### src/rtl/rtr_pkt_serializer_if.sv
// Upstream packet handshake bundle for rtr_pkt_serializer.
// The feeder drives valid/addr/data through the master modport. The serializer
// returns ready through the slave modport.
interface rtr_pkt_serializer_if;
    logic       pkt_valid;
    logic [1:0] pkt_addr;
    logic [3:0] pkt_data;
    logic       pkt_ready;

    modport master (
        output pkt_valid,
        output pkt_addr,
        output pkt_data,
        input  pkt_ready
    );

    modport slave (
        input  pkt_valid,
        input  pkt_addr,
        input  pkt_data,
        output pkt_ready
    );
endinterface

### src/rtl/rtr_pkt_serializer.sv
// rtr_pkt_serializer: parallel packet FIFO feeding the 4-port serial router.
// Each 6-bit word {addr, data} leaves MSB first on ser_out while ser_en is high.
// ser_en stays high for exactly 6 cycles. Bursts are followed by GAP_CYCLES idle
// cycles, which give the router time to commit each packet.
// Optional build macro SER_STATS_EN adds the pkt_sent_cnt and stall_cnt counters.
module rtr_pkt_serializer #(
    parameter int FIFO_DEPTH = 4,
    parameter int GAP_CYCLES = 1
) (
    input  logic                          clk,
    input  logic                          rst,
    rtr_pkt_serializer_if.slave           up,
    output logic                          ser_out,
    output logic                          ser_en,
    output logic                          busy,
    output logic [$clog2(FIFO_DEPTH):0]   fifo_count
`ifdef SER_STATS_EN
    ,
    output logic [15:0]                   pkt_sent_cnt,
    output logic [15:0]                   stall_cnt
`endif
);

    localparam int AW = $clog2(FIFO_DEPTH);
    localparam int CW = AW + 1;
    localparam int GW = (GAP_CYCLES > 1) ? $clog2(GAP_CYCLES) : 1;

    localparam logic [1:0] ST_IDLE  = 2'd0;
    localparam logic [1:0] ST_SHIFT = 2'd1;
    localparam logic [1:0] ST_GAP   = 2'd2;

    logic [5:0]    mem_r [FIFO_DEPTH];
    logic [AW-1:0] wr_ptr_r;
    logic [AW-1:0] rd_ptr_r;
    logic [CW-1:0] count_r;
    logic [CW-1:0] count_nxt_s;
    logic [1:0]    state_r;
    logic [1:0]    state_nxt_s;
    logic [5:0]    shreg_r;
    logic [5:0]    shreg_nxt_s;
    logic [2:0]    bit_cnt_r;
    logic [2:0]    bit_cnt_nxt_s;
    logic [GW-1:0] gap_cnt_r;
    logic [GW-1:0] gap_cnt_nxt_s;
    logic          ready_s;
    logic          push_s;
    logic          pop_s;
    logic          ser_out_r;
    logic          ser_en_r;
    logic          busy_r;

    assign ready_s      = (count_r != CW'(FIFO_DEPTH));
    assign push_s       = up.pkt_valid && ready_s;
    assign up.pkt_ready = ready_s;
    assign fifo_count   = count_r;
    assign ser_out      = ser_out_r;
    assign ser_en       = ser_en_r;
    assign busy         = busy_r;

    // Burst sequencer: pops a word when idle or at the end of a gap, then shifts it out.
    always_comb begin
        state_nxt_s   = state_r;
        shreg_nxt_s   = shreg_r;
        bit_cnt_nxt_s = bit_cnt_r;
        gap_cnt_nxt_s = gap_cnt_r;
        pop_s         = 1'b0;
        case (state_r)
            ST_IDLE: begin
                if (count_r != {CW{1'b0}}) begin
                    pop_s         = 1'b1;
                    shreg_nxt_s   = mem_r[rd_ptr_r];
                    bit_cnt_nxt_s = 3'd0;
                    state_nxt_s   = ST_SHIFT;
                end else begin
                    state_nxt_s   = ST_IDLE;
                end
            end
            ST_SHIFT: begin
                shreg_nxt_s = {shreg_r[4:0], 1'b0};
                if (bit_cnt_r == 3'd5) begin
                    bit_cnt_nxt_s = 3'd0;
                    gap_cnt_nxt_s = {GW{1'b0}};
                    state_nxt_s   = ST_GAP;
                end else begin
                    bit_cnt_nxt_s = bit_cnt_r + 3'd1;
                end
            end
            ST_GAP: begin
                if (gap_cnt_r == GW'(GAP_CYCLES - 1)) begin
                    if (count_r != {CW{1'b0}}) begin
                        pop_s         = 1'b1;
                        shreg_nxt_s   = mem_r[rd_ptr_r];
                        bit_cnt_nxt_s = 3'd0;
                        state_nxt_s   = ST_SHIFT;
                    end else begin
                        state_nxt_s   = ST_IDLE;
                    end
                end else begin
                    gap_cnt_nxt_s = gap_cnt_r + GW'(1);
                end
            end
            default: begin
                state_nxt_s = ST_IDLE;
            end
        endcase
    end

    // Occupancy update; simultaneous push and pop leave it unchanged.
    always_comb begin
        case ({push_s, pop_s})
            2'b10:   count_nxt_s = count_r + CW'(1);
            2'b01:   count_nxt_s = count_r - CW'(1);
            default: count_nxt_s = count_r;
        endcase
    end

    // Packet storage; no reset needed because count gates every read.
    always_ff @(posedge clk) begin
        if (push_s) begin
            mem_r[wr_ptr_r] <= {up.pkt_addr, up.pkt_data};
        end
    end

    // FIFO pointers, count and sequencer state; reset flushes everything in flight.
    always_ff @(posedge clk) begin
        if (rst) begin
            wr_ptr_r  <= {AW{1'b0}};
            rd_ptr_r  <= {AW{1'b0}};
            count_r   <= {CW{1'b0}};
            state_r   <= ST_IDLE;
            shreg_r   <= 6'd0;
            bit_cnt_r <= 3'd0;
            gap_cnt_r <= {GW{1'b0}};
        end else begin
            if (push_s) begin
                wr_ptr_r <= wr_ptr_r + AW'(1);
            end
            if (pop_s) begin
                rd_ptr_r <= rd_ptr_r + AW'(1);
            end
            count_r   <= count_nxt_s;
            state_r   <= state_nxt_s;
            shreg_r   <= shreg_nxt_s;
            bit_cnt_r <= bit_cnt_nxt_s;
            gap_cnt_r <= gap_cnt_nxt_s;
        end
    end

    // Registered serial outputs trail the sequencer by one cycle; busy tracks next state.
    always_ff @(posedge clk) begin
        if (rst) begin
            ser_out_r <= 1'b0;
            ser_en_r  <= 1'b0;
            busy_r    <= 1'b0;
        end else begin
            ser_en_r  <= (state_r == ST_SHIFT);
            ser_out_r <= (state_r == ST_SHIFT) ? shreg_r[5] : 1'b0;
            busy_r    <= (state_nxt_s != ST_IDLE) || (count_nxt_s != {CW{1'b0}});
        end
    end

`ifdef SER_STATS_EN
    // Statistics: completed bursts (wrapping) and refused offers (saturating).
    always_ff @(posedge clk) begin
        if (rst) begin
            pkt_sent_cnt <= 16'd0;
            stall_cnt    <= 16'd0;
        end else begin
            if ((state_r == ST_SHIFT) && (bit_cnt_r == 3'd5)) begin
                pkt_sent_cnt <= pkt_sent_cnt + 16'd1;
            end
            if (up.pkt_valid && !ready_s && (stall_cnt != 16'hFFFF)) begin
                stall_cnt <= stall_cnt + 16'd1;
            end
        end
    end
`endif

endmodule
### src/flat_wrapper.sv
// flat-port wrapper written by rule: the top's interface ports become plain ports
module rtr_pkt_serializer_flat 
#(
    parameter int FIFO_DEPTH = 4,
    parameter int GAP_CYCLES = 1
)
  (clk, rst, ser_out, ser_en, busy, fifo_count, up_pkt_valid, up_pkt_addr, up_pkt_data, up_pkt_ready);
  rtr_pkt_serializer_if up_i ();
  input  logic clk;
  input  logic rst;
  output logic ser_out;
  output logic ser_en;
  output logic busy;
  output logic [$clog2(FIFO_DEPTH):0] fifo_count;
  input wire logic [$bits(up_i.pkt_valid)-1:0] up_pkt_valid;
  input wire logic [$bits(up_i.pkt_addr)-1:0] up_pkt_addr;
  input wire logic [$bits(up_i.pkt_data)-1:0] up_pkt_data;
  output wire logic [$bits(up_i.pkt_ready)-1:0] up_pkt_ready;
  assign up_i.pkt_valid = up_pkt_valid;
  assign up_i.pkt_addr = up_pkt_addr;
  assign up_i.pkt_data = up_pkt_data;
  assign up_pkt_ready = up_i.pkt_ready;
  rtr_pkt_serializer #(.FIFO_DEPTH(FIFO_DEPTH), .GAP_CYCLES(GAP_CYCLES)) u_core (.clk(clk), .rst(rst), .up(up_i), .ser_out(ser_out), .ser_en(ser_en), .busy(busy), .fifo_count(fifo_count));
endmodule
### config.mk
export PLATFORM = asap7
export DESIGN_NAME = rtr_pkt_serializer_flat
export DESIGN_NICKNAME = d
export VERILOG_FILES = /design/src/rtl/rtr_pkt_serializer_if.sv /design/src/rtl/rtr_pkt_serializer.sv /design/src/flat_wrapper.sv
export SDC_FILE = /design/constraint.sdc
export NUM_CORES = 1
export LEC_CHECK = 0
export ABC_AREA = 0
export BUFFER_PORTS_ARGS = -buffer_cell BUFx3_ASAP7_75t_R
export CELL_PAD_IN_SITES_DETAIL_PLACEMENT = 0
export CELL_PAD_IN_SITES_GLOBAL_PLACEMENT = 1
export CORE_MARGIN = 1.2
export CORE_UTILIZATION = 35
export CORNER = BC
export DETAILED_ROUTE_END_ITERATION = 7
export PLACE_DENSITY = 0.63
export SKIP_LAST_GASP = 1
export SYNTH_ARGS = -nofsm -noshare
export SYNTH_HDL_FRONTEND = slang
export SYNTH_SLANG_ARGS = --single-unit
### constraint.sdc
# times in ps, capacitances in fF
create_clock -name clk -period 180 [get_ports clk]
set_clock_uncertainty 10 [all_clocks]
set_input_delay 9 -clock clk [delete_from_list [all_inputs] [get_ports clk]]
set_output_delay 9 -clock clk [all_outputs]
set_load 3 [all_outputs]
After elaboration in Yosys (flattened, before gate mapping)
Memory sizes are Yosys's and may differ from the RTL's. A register that Yosys moved wholly into a read port is not among the register bits.
Cells that the tools add are included.

operators by class
  add/sub/neg operators = 6
  bitwise logic cells = 1
  muxes and demuxes = 22
  reduce and logical (&&, ||, !) cells = 11
  equality and inequality tests = 8

operators by type and width
  operator                                             number
  case mux 6 bit (3 select lines)                      1
  two-way mux 6 bit                                    2
  two-way mux 3 bit                                    3
  case mux 3 bit (3 select lines)                      1
  nonzero test 3 bit                                   3
  two-way mux 2 bit                                    4
  two-way mux 1 bit                                    7
  adder 3 x 1 -> 3 bit, second input constant          2
  case mux 2 bit (3 select lines)                      1
  case mux 3 bit (2 select lines)                      1
  adder 2 x 1 -> 2 bit, second input constant          2
  equality test 2 x 1 -> 1 bit, second input constant  2
  equality test 2 bit, second input constant           2
  case mux 1 bit (2 select lines)                      2
  AND reduction 2 bit                                  2
  nonzero test 2 bit                                   2
  equality test 3 bit, second input constant           1
  != test 3 bit, second input constant                 1
  subtractor 3 x 1 -> 3 bit, second input constant     1
  zero test 2 bit                                      1
  != test 2 x 1 -> 1 bit, second input constant        1
  != test 2 bit, second input constant                 1
  OR reduction 2 bit                                   1
  adder 1 bit, second input constant                   1
  3 further kinds                                      3

word-level totals
  input port bits = 9
  output and inout bits = 7
  memory bits (writable) = 24
  logic and storage cells = 59
  register bits = 22
  memories = 1

memory list
  memory        depth  bits a word  rd ports  clocked after Yosys merged registers in  write ports  RTL line                  source
  u_core.mem_r  4      6            1         1                                        1            rtr_pkt_serializer.sv:32  logic [5:0] mem_r [FIFO_DEPTH];

Depth between registers and ports, before layout
Gate-level depths: netlist of the first run.

  word-level depth = 8
  mapped depth = 7
  depth with buffers taken out = 5

Worst setup path after synthesis of the first run
No wires, ideal clock.

  path kind = register -> register
  start = register u_core.state_r[0]
  end = register u_core.shreg_r[1]
  stages on the path, launching flop included = 7
  data arrival time = 157.0 ps
  period minus slack after synthesis = 182.1 ps
  data required time = 154.9 ps
  buffers on the path = 1
  library setup time = 15.1 ps
  slack = -2.1 ps
  cells stage by stage = DFFHQNx1 > INVx1 > AND2x2 > OR2x2 > BUFx3 > OAI22x1 > OA21x2

between the ends
  word-level cells in the longest chain between the ends = 3
  elaborated cells on any way between the ends = 7
  those cells by class = eq/ne (3); mux (1); reduce/logical (3)

ends and longest elaborated chain
  item                                                                  RTL line                   source
  start, declared                                                       rtr_pkt_serializer.sv:37   logic [1:0] state_r;
  start signal, assigned                                                rtr_pkt_serializer.sv:142  state_r <= state_nxt_s;
  equality test 2 bit (tied with other cells)                           rtr_pkt_serializer.sv:67   case (state_r)
  != test 2 bit (no line) / nonzero test 3 bit (equally long branches)  --
  AND reduction 2 bit (no line)                                         --
  end signal, assigned                                                  rtr_pkt_serializer.sv:143  shreg_r <= shreg_nxt_s;
  end, declared                                                         rtr_pkt_serializer.sv:39   logic [5:0] shreg_r;

Parallel ways exist; a longest one is shown, timed or not.
A chain may end at the register's enable or synchronous reset.

Worst setup path after layout of the first run
  start = register u_core.count_r[0], in the netlist u_core.fifo_count[0]
  end = memory u_core.mem_r[2][3]

between the ends
  word-level cells in the longest chain between the ends = 4

ends and longest elaborated chain
  item                                     RTL line                   source
  start, declared                          rtr_pkt_serializer.sv:35   logic [CW-1:0] count_r;
  start signal, assigned                   rtr_pkt_serializer.sv:129  count_r <= {CW{1'b0}};
  start signal, assigned                   rtr_pkt_serializer.sv:141  count_r <= count_nxt_s;
  != test 3 bit                            rtr_pkt_serializer.sv:52   assign ready_s = (count_r != CW'(FIFO_DEPTH));
  logical AND 1 bit                        rtr_pkt_serializer.sv:53   assign push_s = up.pkt_valid && ready_s;
  two-way mux 1 bit                        rtr_pkt_serializer.sv:119  if (push_s) begin
  two-way mux 1 bit (implied by the code)  rtr_pkt_serializer.sv:120  mem_r[wr_ptr_r] <= {up.pkt_addr, up.pkt_data};
  end, declared                            rtr_pkt_serializer.sv:32

Every way passes these cells.

==> results of run 1 <==
## what timing repair did
action                                  4_1_cts  5_1_grt
hold buffers                                 28        0
endpoints found under the setup margin        0        3
endpoints found under the hold margin        32        0
gates resized for setup                       0        0
setup buffers                                 0       11
## final timing paths
| check | startpoint | endpoint | cells after the start |
|---|---|---|---|
| worst min register to register | u_core.mem_r[2][0]$_DFFE_PP_ | u_core.mem_r[2][0]$_DFFE_PP_ | 1 |
| worst max-delay path | u_core.fifo_count[0]$_SDFF_PP0_ | u_core.mem_r[2][3]$_DFFE_PP_ | 6 |
| worst max register to register | u_core.fifo_count[0]$_SDFF_PP0_ | u_core.mem_r[2][3]$_DFFE_PP_ | 6 |
| worst min-delay path | rst | u_core.bit_cnt_r[1]$_SDFFE_PP0P_ | 5 |
## synth_stat cells, types with 3 or more instances
cell type,n,area [sq um]
DFFHQNx1,47,13.71
INVx1,26,1.137
NOR2x1,26,2.274
OA21x2,19,1.939
NAND2x1,17,1.487
AO21x2,14,1.429
AO21x1,13,1.137
OA211x2,12,1.400
OR3x1,10,0.8748
AND2x2,6,0.5249
AOI21x1,5,0.5832
BUFx2,5,0.3645
OAI22x1,5,0.7290
AND3x1,4,0.3499
AND3x4,4,0.8165
BUFx6f,4,0.5832
BUFx3,3,0.2624
## registers in the layout (all words and copies together) (netlist names), 2 cells and up, named ones only
signal / cells
u_core.state_r: 2
u_core.rd_ptr_r: 2
u_core.mem_r: 24
u_core.wr_ptr_r: 2
u_core.shreg_r: 6
u_core.bit_cnt_r: 3
u_core.fifo_count: 3
## cells by family (layout without fill, tap and decap cells)
kind of cell	Yosys count	in the layout	synth area share [%]
XOR/XNOR	4	4	2.026
buffers and inverters	41	100	8.610
AO/OA/AOI/OAI	72	72	24.45
AND/OR/NAND/NOR	72	72	21.64
flip-flops	47	47	43.28
## routing by layer
metal	part of all wire, %	track usage, %	up-vias
M4	5.4	1.640	11
M5	2.2	1.308	0
M7	0	0	-
M2	45	10.62	1086
M3	47	9.157	53
M6	0	0	0
M1	-	-	898
## final cells by class
class / instances / share of cell area, %
Multi-Input combinational cell: 148 / 39.66
Clock buffer: 7 / 1.860
Inverter: 28 / 3.302
Tap cell: 68 / 5.161
Timing Repair Buffer: 65 / 14.35
Sequential cell: 47 / 35.67
## worst reg2reg max path: cells and delay by family, from the launching register on
kind / cells / stage delay, ps
compound gates: 2 / 44
flops: 1 / 52
simple gates: 3 / 52
buf+inv: 1 / 20
## report_power, final
part           internal (mW)  switching, mW
clock                 0.0889          0.124
sequential             0.601         0.0923
combinational          0.344          0.260
## metrics by stage
| stage | instance area, sq um | hold slack [ps] | std cells | worst slack (ps) | power [mW] |
|---|---|---|---|---|---|
| 3_3_place_gp | 34.53 | 12.07 | 317 | 9.797 | 1.279 |
| 6_report | 38.42 | 4.518 | 363 | 4.977 | 1.511 |
| 2_1_floorplan | 31.68 | 1.946 | 236 | 4.788 | 1.214 |
| 5_1_grt | 38.42 | 3.371 | 363 | 0.08363 | 1.569 |
| 4_1_cts | 37.28 | 3.477 | 352 | 4.680 | 1.516 |
| 3_5_place_dp | 34.53 | 12.01 | 317 | 9.131 | 1.279 |
==> run_results.csv, run 1 <==
group,metric,value,unit
critical_path,max_stage_delay,52,ps
clocking,cts_tree,"built",
detailed_routing,drt_drc_violations_left,0,
layout,seqCellArea,13.71,sq um
floorplan,dieArea,141.9,sq um
floorplan,core_area,86.75,sq um
yosys,netlist_instances,236,
global_route,grt_max_degree,25,
timing,slew_headroom,77.80,%
layout,multi_input_area,15.24,sq um
critical_path,ff2ff_setup_slack,5,ps
timing,rsz0062_at_grt,"no",
critical_path,crit_type,"register to register",
critical_path,cp_top_family,"flip-flops",
critical_path,worstPathCellList,"NAND2x2 -> OA21x2 -> AND3x4 -> BUFx3 -> NOR2x1 -> AO21x2",
layout,area_delta_synth_final,21.32,%
timing,slew_violations,0,
detailed_routing,vias,2048,
layout,nFillCells,466,
yosys,synth_area,31.67,sq um
clocking,root_buffer,"BUFx2",
critical_path,crit_buf_inv,1,
clocking,cts-htree-levels,2,
hold_path,hp-class,"input pin to register",
timing,tightest_slew,71.03,ps
power_and_ir_drop,p_leak,24.15,nW
placement,portBuffers,15,
floorplan,die-width,11.91,microns
layout,drive_above_1_share,46.78,%
placement,place_hpwl,339.8,microns
layout,nets,304,
global_route,grt_pass1_wl,849,microns
power_and_ir_drop,power_density,39320,nW/um^2
critical_path,cp_data_arrival_time,208,ps
clocking,clockBufferDepth,2,
power_and_ir_drop,peakVddDrop,0.007335,V
yosys,syn_avg_cell_area,0.1342,sq um
critical_path,crit_required,213,ps
yosys,ys.flop_type,"DFFHQNx1",
timing,finalSetupViolCount,0,
run_status,status,"finished, final reports clean",
yosys,syn_nets,245,
flow_run,drv_cap,0,
global_route,overflow,0,
timing,period_share,97.24,%
yosys,async_flop_share,0,%
critical_path,critPathSlowestCell,"DFFHQNx1",
clocking,numCtsBuffers,5,
detailed_routing,wl,504,microns
yosys,yosys_warnings,1,
timing,fmax,5714,MHz
floorplan,initial_core_util,36.50,%
yosys,synth_cell_types,27,
global_route,track_usage,4.678,%
layout,antenna_cells,0,
critical_path,crit_fanout,10,
layout,layout_common_cells,"47 x DFFHQNx1, 33 x BUFx2, 33 x BUFx3, 26 x NOR2x1, 25 x INVx1",
clocking,cts.sinks,47,
global_route,grt_pass1_vias,1952,
detailed_routing,wl_m2,229,microns
detailed_routing,wl_m3,235,microns
floorplan,dieHeight,11.91,microns
yosys,synth-seq-cells,47,
layout,final_core_util,44.29,%
floorplan,row_count,34,
critical_path,crit_path_start_kind,"register",
detailed_routing,final_antenna_net_count,0,
placement,gp_congestion,0.4966,
floorplan,io-pin-count,16,
yosys,yosysSeqAreaShare,43.28,%
detailed_routing,via_per_inst,5.642,
layout,final_common_cell,"DFFHQNx1",
timing,tns,0,ps
detailed_routing,wl_per_cell,1.388,microns
clocking,clkTransAtPathRegs,31,ps
timing,hold_violations,0,
timing,period_minus_slack,175.0,ps
detailed_routing,first_iter_violations,39,
detailed_routing,dr.pass1.iters,3,
clocking,clk_latency,41,ps
critical_path,crit_path_end_kind,"register",
detailed_routing,route.m4.wl,27,microns
Note: power is estimated with default switching activity, not from simulation.
==> run 2: changes to the inputs <==
--- a/config.mk
+++ b/config.mk
@@ -14,6 +14,7 @@
 export CORNER = BC
 export DETAILED_ROUTE_END_ITERATION = 7
 export PLACE_DENSITY = 0.63
+export SETUP_SLACK_MARGIN = 50.0
 export SKIP_LAST_GASP = 1
 export SYNTH_ARGS = -nofsm -noshare
 export SYNTH_HDL_FRONTEND = slang
==> run 2 against run 1 <==
Net effect: cell count down 0.55%; global-route usage up 0.41 points; die area unchanged; routed wire length up 12%; power up 7.4%; utilization up 1.2 points; critical path depth down 1; sequential cell count unchanged; register-to-register slack better by 10 ps; hold slack worse by 2.8 ps; setup slack better by 10 ps; highest routed layer unchanged.
==> run_results.csv, run 2 (synthesis results as in run 1) <==
group,metric,value,unit
critical_path,critPathSlowestCell,"DFFHQNx2",
power_and_ir_drop,p_int,1.126,mW
critical_path,crit_required,206,ps
clocking,cts_tree,"built",
floorplan,dieHeight,11.91,microns
power_and_ir_drop,combPwrFrac,39.1,%
layout,layout_common_cells,"44 x DFFHQNx1, 27 x BUFx2, 26 x NOR2x1, 26 x BUFx3, 24 x INVx1",
detailed_routing,wl_m2,256,microns
detailed_routing,final_antenna_net_count,0,
timing,hold_violations,0,
detailed_routing,route.m4.wl,28,microns
global_route,overflow,0,
clocking,numCtsBuffers,5,
floorplan,io-pin-count,16,
layout,final_core_util,45.45,%
power_and_ir_drop,power_density,41160,nW/um^2
timing,slew_headroom,84.90,%
placement,place_inst,317,
power_and_ir_drop,p_leak,26.11,nW
layout,final_common_cell,"DFFHQNx1",
critical_path,crit_path_end_kind,"register",
global_route,track_usage,5.089,%
clocking,clk_latency,42,ps
detailed_routing,drt_drc_violations_left,0,
placement,place_hpwl,341.9,microns
floorplan,core_area,86.75,sq um
critical_path,ff2ff_setup_slack,15,ps
layout,antenna_cells,0,
timing,period_minus_slack,164.9,ps
layout,largest_registers,"u_core.mem_r: 24 flops, u_core.shreg_r: 6 flops",
hold_path,min_path_cells,5,
critical_path,crit_fanout,10,
hold_path,worstHoldStart,"up_pkt_valid",
global_route,grt_pass1_wl,908,microns
layout,area_delta_synth_final,24.49,%
detailed_routing,wl_m3,268,microns
run_status,status,"finished, final reports clean",
layout,nets,301,
layout,multi_input_area,16.01,sq um
critical_path,max_stage_delay,52,ps
timing,fmax,6063,MHz
layout,regMostFlops,"u_core.mem_r",
clocking,clockBufferDepth,2,
power_and_ir_drop,seqPwrFrac,43.1,%
layout,seqCellArea,13.75,sq um
floorplan,initial_core_util,36.50,%
critical_path,worstPathCellList,"AND3x1 -> NOR2x1 -> BUFx6f -> XOR2x2 -> AND2x2",
power_and_ir_drop,switchingPower,0.4966,mW
detailed_routing,via_per_inst,5.809,
detailed_routing,dr.pass1.iters,2,
clocking,root_buffer,"BUFx2",
power_and_ir_drop,peakVddDrop,0.006831,V
critical_path,cp_data_arrival_time,191,ps
timing,finalSetupViolCount,0,
critical_path,r2r_cells,5,
placement,gp_congestion,0.5042,
critical_path,rr_startpoint,"u_core.fifo_count[0]$_SDFF_PP0_",
floorplan,die-width,11.91,microns
timing,period_share,91.63,%
placement,portBuffers,15,
layout,nFillCells,470,
detailed_routing,wl_per_cell,1.560,microns
clocking,clkTransAtPathRegs,31,ps
layout,largest_reg_flops,24,
detailed_routing,vias,2097,
timing,slew_violations,0,
clocking,cts.sinks,47,
floorplan,dieArea,141.9,sq um
critical_path,crit_type,"register to register",
global_route,grt_max_degree,25,
detailed_routing,wl,563,microns
global_route,grt_pass1_vias,1953,
power_and_ir_drop,clkPwrFrac,17.8,%
critical_path,crit_path_start_kind,"register",
layout,drive_above_1_share,48.46,%
hold_path,hp-class,"input pin to register",
flow_run,drv_cap,0,
hold_path,hold_end,"u_core.fifo_count[2]$_SDFF_PP0_",
timing,tns,0,ps
floorplan,row_count,34,
clocking,cts-htree-levels,2,
timing,rsz0062_at_grt,"yes",
power_and_ir_drop,p_sw_share,30.60,%
detailed_routing,first_iter_violations,25,
critical_path,worstReg2RegEnd,"u_core.fifo_count[0]$_SDFF_PP0_",
layout,stdcell_count,361,
timing,tightest_slew,48.32,ps
==> run 2: cell type report <==
| type | instances | area share [%] |
|---|---|---|
| Multi-Input combinational cell | 153 | 40.61 |
| Sequential cell | 47 | 34.87 |
| Timing Repair Buffer | 57 | 13.35 |
| Tap cell | 68 | 5.030 |
| Inverter | 28 | 3.328 |
| Clock buffer | 8 | 2.811 |
==> run 2: timing repair <==
action	4_1_cts	5_1_grt
endpoints found under the hold margin	37	0
setup buffers	6	4
hold buffers	21	0
endpoints found under the setup margin	50	50
gates resized for setup	12	3
cloned	4	1
pin swaps	11	11
==> run 2: power by group through the flow <==
stage               Sequential (mW)  Clock, mW  Combinational, mW
global route                  0.709      0.305              0.663
global placement              0.714          0              0.570
CTS                           0.700      0.294              0.621
detailed placement            0.714          0              0.570
floorplan                     0.708          0              0.519
finish                        0.699      0.289              0.634
==> run 2: layer usage <==
| layer | vias to the layer above | part of all wire (%) | GRT usage [%] |
|---|---|---|---|
| M3 | 42 | 48 | 10.06 |
| M6 | 0 | 0 | 0 |
| M2 | 1142 | 45 | 11.71 |
| M7 | - | 0 | 0 |
| M1 | 903 | - | - |
| M5 | 0 | 1.8 | 1.218 |
| M4 | 10 | 5.0 | 1.698 |
==> run 2: worst max-delay path by stage <==
stage / startpoint / endpoint / slack (ps) / cells past startpoint
finish: u_core.fifo_count[0]$_SDFF_PP0_ / u_core.fifo_count[0]$_SDFF_PP0_ / 15 / 5
global route: u_core.fifo_count[0]$_SDFF_PP0_ / u_core.fifo_count[0]$_SDFF_PP0_ / 10 / 5
CTS: u_core.fifo_count[1]$_SDFF_PP0_ / fifo_count[1] / 15 / 4
detailed placement: u_core.fifo_count[0]$_SDFF_PP0_ / u_core.busy$_SDFF_PP0_ / 9 / 5
global placement: u_core.fifo_count[0]$_SDFF_PP0_ / u_core.busy$_SDFF_PP0_ / 11 / 5
floorplan: u_core.fifo_count[1]$_SDFF_PP0_ / u_core.mem_r[1][2]$_DFFE_PP_ / 9 / 6
==> run 2: critical path: cells and delay by family (launching register included) <==
kind                   cells  cell delay [ps]
flip-flops                 1               52
AND/OR/NAND/NOR            3               52
XOR/XNOR                   1               25
buffers and inverters      1               19
==> run 2: through the flow <==
stage          total power [mW]  hold slack [ps]  instance area [sq um]  worst slack (ps)
2_1_floorplan             1.227           -1.537                  31.90             9.239
3_3_place_gp              1.284            11.99                  34.69             10.80
3_5_place_dp              1.284            12.06                  34.69             9.456
4_1_cts                   1.615           0.1206                  38.84             15.09
5_1_grt                   1.677            1.305                  39.42             9.927
6_report                  1.623            1.676                  39.42             15.06
==> run 3: changes to the inputs <==
--- a/config.mk
+++ b/config.mk
@@ -6,14 +6,12 @@
 export NUM_CORES = 1
 export LEC_CHECK = 0
 export ABC_AREA = 0
-export BUFFER_PORTS_ARGS = -buffer_cell BUFx3_ASAP7_75t_R
-export CELL_PAD_IN_SITES_DETAIL_PLACEMENT = 0
-export CELL_PAD_IN_SITES_GLOBAL_PLACEMENT = 1
+export BUFFER_PORTS_ARGS = -buffer_cell BUFx2_ASAP7_75t_R
 export CORE_MARGIN = 1.2
 export CORE_UTILIZATION = 35
 export CORNER = BC
 export DETAILED_ROUTE_END_ITERATION = 7
-export PLACE_DENSITY = 0.63
+export PLACE_DENSITY = 0.53
 export SETUP_SLACK_MARGIN = 50.0
 export SKIP_LAST_GASP = 1
 export SYNTH_ARGS = -nofsm -noshare
==> run 3 against run 2 <==
Net effect: via count is 0.86% lower; cell count is 0.83% lower; sequential share of layout area up 0.80 points; clock-buffer cell count decreased by 1; combinational power about the same; register-to-register slack got worse by 2 ps; clock power fell by 22%; hold slack improved by 2.8 ps; routed wire length fell by 2.8%; critical path depth unchanged; critical path type unchanged; power decreased by 4.1%.
==> run_results.csv, run 3 (synthesis results as in run 1) <==
group,metric,value,unit
run_status,status,"finished, final reports clean",
detailed_routing,via_per_inst,5.807,
critical_path,crit_path_start_kind,"register",
layout,antenna_cells,0,
critical_path,crit_fanout,10,
clocking,numCtsBuffers,5,
timing,fmax,6005,MHz
layout,drive_above_1_share,48.97,%
floorplan,row_count,34,
timing,worst_slack,13.49,ps
floorplan,dieArea,141.9,sq um
critical_path,crit_type,"register to register",
placement,place_hpwl,338.8,microns
clocking,root_buffer,"BUFx2",
timing,slew_violations,0,
layout,largest_reg_flops,24,
critical_path,cp_data_arrival_time,193,ps
detailed_routing,final_antenna_net_count,0,
layout,final_common_cell,"DFFHQNx1",
clocking,cts_tree,"built",
global_route,grt_max_degree,25,
timing,finalSetupViolCount,0,
power_and_ir_drop,peakVddDrop,0.008072,V
timing,hold_violations,0,
timing,slew_headroom,87.31,%
timing,period_share,92.51,%
layout,layout_common_cells,"41 x DFFHQNx1, 37 x BUFx2, 26 x NOR2x1, 24 x INVx1, 20 x OA21x2",
clocking,clkTransAtPathRegs,31,ps
global_route,overflow,0,
layout,regMostFlops,"u_core.mem_r",
layout,nFillCells,471,
floorplan,initial_core_util,36.50,%
critical_path,crit_path_end_kind,"register",
timing,tightest_slew,40.60,ps
detailed_routing,wl,547,microns
hold_path,hp-class,"input pin to register",
clocking,cts.sinks,47,
timing,rsz0062_at_grt,"yes",
global_route,grt_pass1_wl,825,microns
detailed_routing,drt_drc_violations_left,0,
clocking,clk_latency,42,ps
critical_path,ff2ff_setup_slack,13,ps
layout,nets,298,
timing,tns,0,ps
layout,area_delta_synth_final,22.10,%
power_and_ir_drop,p_leak,24.93,nW
clocking,clockBufferDepth,2,
timing,period_minus_slack,166.5,ps
detailed_routing,dr.pass1.iters,2,
detailed_routing,wl_per_cell,1.528,microns
flow_run,drv_cap,0,
critical_path,crit_required,206,ps
layout,largest_registers,"u_core.mem_r: 24 flops, u_core.shreg_r: 6 flops",
power_and_ir_drop,power_density,40250,nW/um^2
placement,portBuffers,15,
placement,gp_congestion,0.5069,
floorplan,core_area,86.75,sq um
global_route,grt_pass1_vias,1930,
global_route,track_usage,4.500,%
floorplan,die-width,11.91,microns
clocking,cts-htree-levels,2,
floorplan,io-pin-count,16,
detailed_routing,vias,2079,
detailed_routing,first_iter_violations,46,
floorplan,dieHeight,11.91,microns
placement,preCtsSetupSlack,6.516,ps
[run 3: cell count changes in the layout (fill, tap and decap cells not counted), sizes merged]
cell / before / now
BUF: 65 / 61
INV: 28 / 29
[run 3: worst paths after layout]
kind | endpoint | from | cells past startpoint
worst max-delay path | u_core.fifo_count[0]$_SDFF_PP0_ | u_core.fifo_count[1]$_SDFF_PP0_ | 5
worst min-delay path | u_core.bit_cnt_r[1]$_SDFFE_PP0P_ | rst | 5
worst max register to register | u_core.fifo_count[0]$_SDFF_PP0_ | u_core.fifo_count[1]$_SDFF_PP0_ | 5
worst min register to register | u_core.mem_r[2][0]$_DFFE_PP_ | u_core.mem_r[2][0]$_DFFE_PP_ | 1
[run 3: area by class of cell]
class / count / area (sq um) / share of cell area (%)
sequential: 47 / 13.79 / 35.67
tap: 68 / 1.983 / 5.128
timing repair buffer: 54 / 4.724 / 12.22
clock inverter: 1 / 0.07290 / 0.1885
multi-input combinational: 153 / 16.05 / 41.52
inverter: 28 / 1.327 / 3.431
clock buffer: 7 / 0.7144 / 1.848
[run 3: power by group]
part / switching, mW / leakage, nW / internal [mW]
logic: 0.268 / 16.7 / 0.366
registers: 0.0955 / 7.68 / 0.604
clock network: 0.131 / 0.582 / 0.0923
total: 0.494 / 24.9 / 1.06
[run 3: worst max-delay path, stage by stage (launching register included)]
cell	delay [ps]
DFFHQNx2	54
AND3x1	25
NOR2x1	14
BUFx6f	19
XOR2x2	24
AND2x2	14
[run 3: repair_timing]
item	CTS	global route
setup buffers	7	2
resized for setup	15	6
hold endpoints to repair	32	0
cloned	0	5
pin swaps	10	9
endpoints found under the setup margin	50	50
hold buffers	21	0
[run 3: routing by layer]
metal | vias up | GRT usage [%] | routed length (microns)
M1 | 897 | - | -
M2 | 1116 | 10.24 | 247
M3 | 53 | 9.047 | 263
M4 | 13 | 1.612 | 28
M5 | 0 | 0.8915 | 7
M6 | 0 | 0 | 0
M7 | - | 0 | 0
[run 3: per-stage QoR]
| step | utilization [%] | hold slack (ps) | area (sq um) | power [mW] | std cells |
|---|---|---|---|---|---|
| 2_1_floorplan | - | -1.537 | 31.90 | 1.227 | 236 |
| 3_5_place_dp | 39.53 | 15.46 | 34.29 | 1.276 | 315 |
| 4_1_cts | 43.58 | 3.375 | 37.81 | 1.550 | 351 |
| 6_report | 44.57 | 4.466 | 38.67 | 1.556 | 358 |
| 3_3_place_gp | 39.53 | 15.77 | 34.29 | 1.276 | 315 |
| 5_1_grt | 44.57 | 3.794 | 38.67 | 1.611 | 358 |
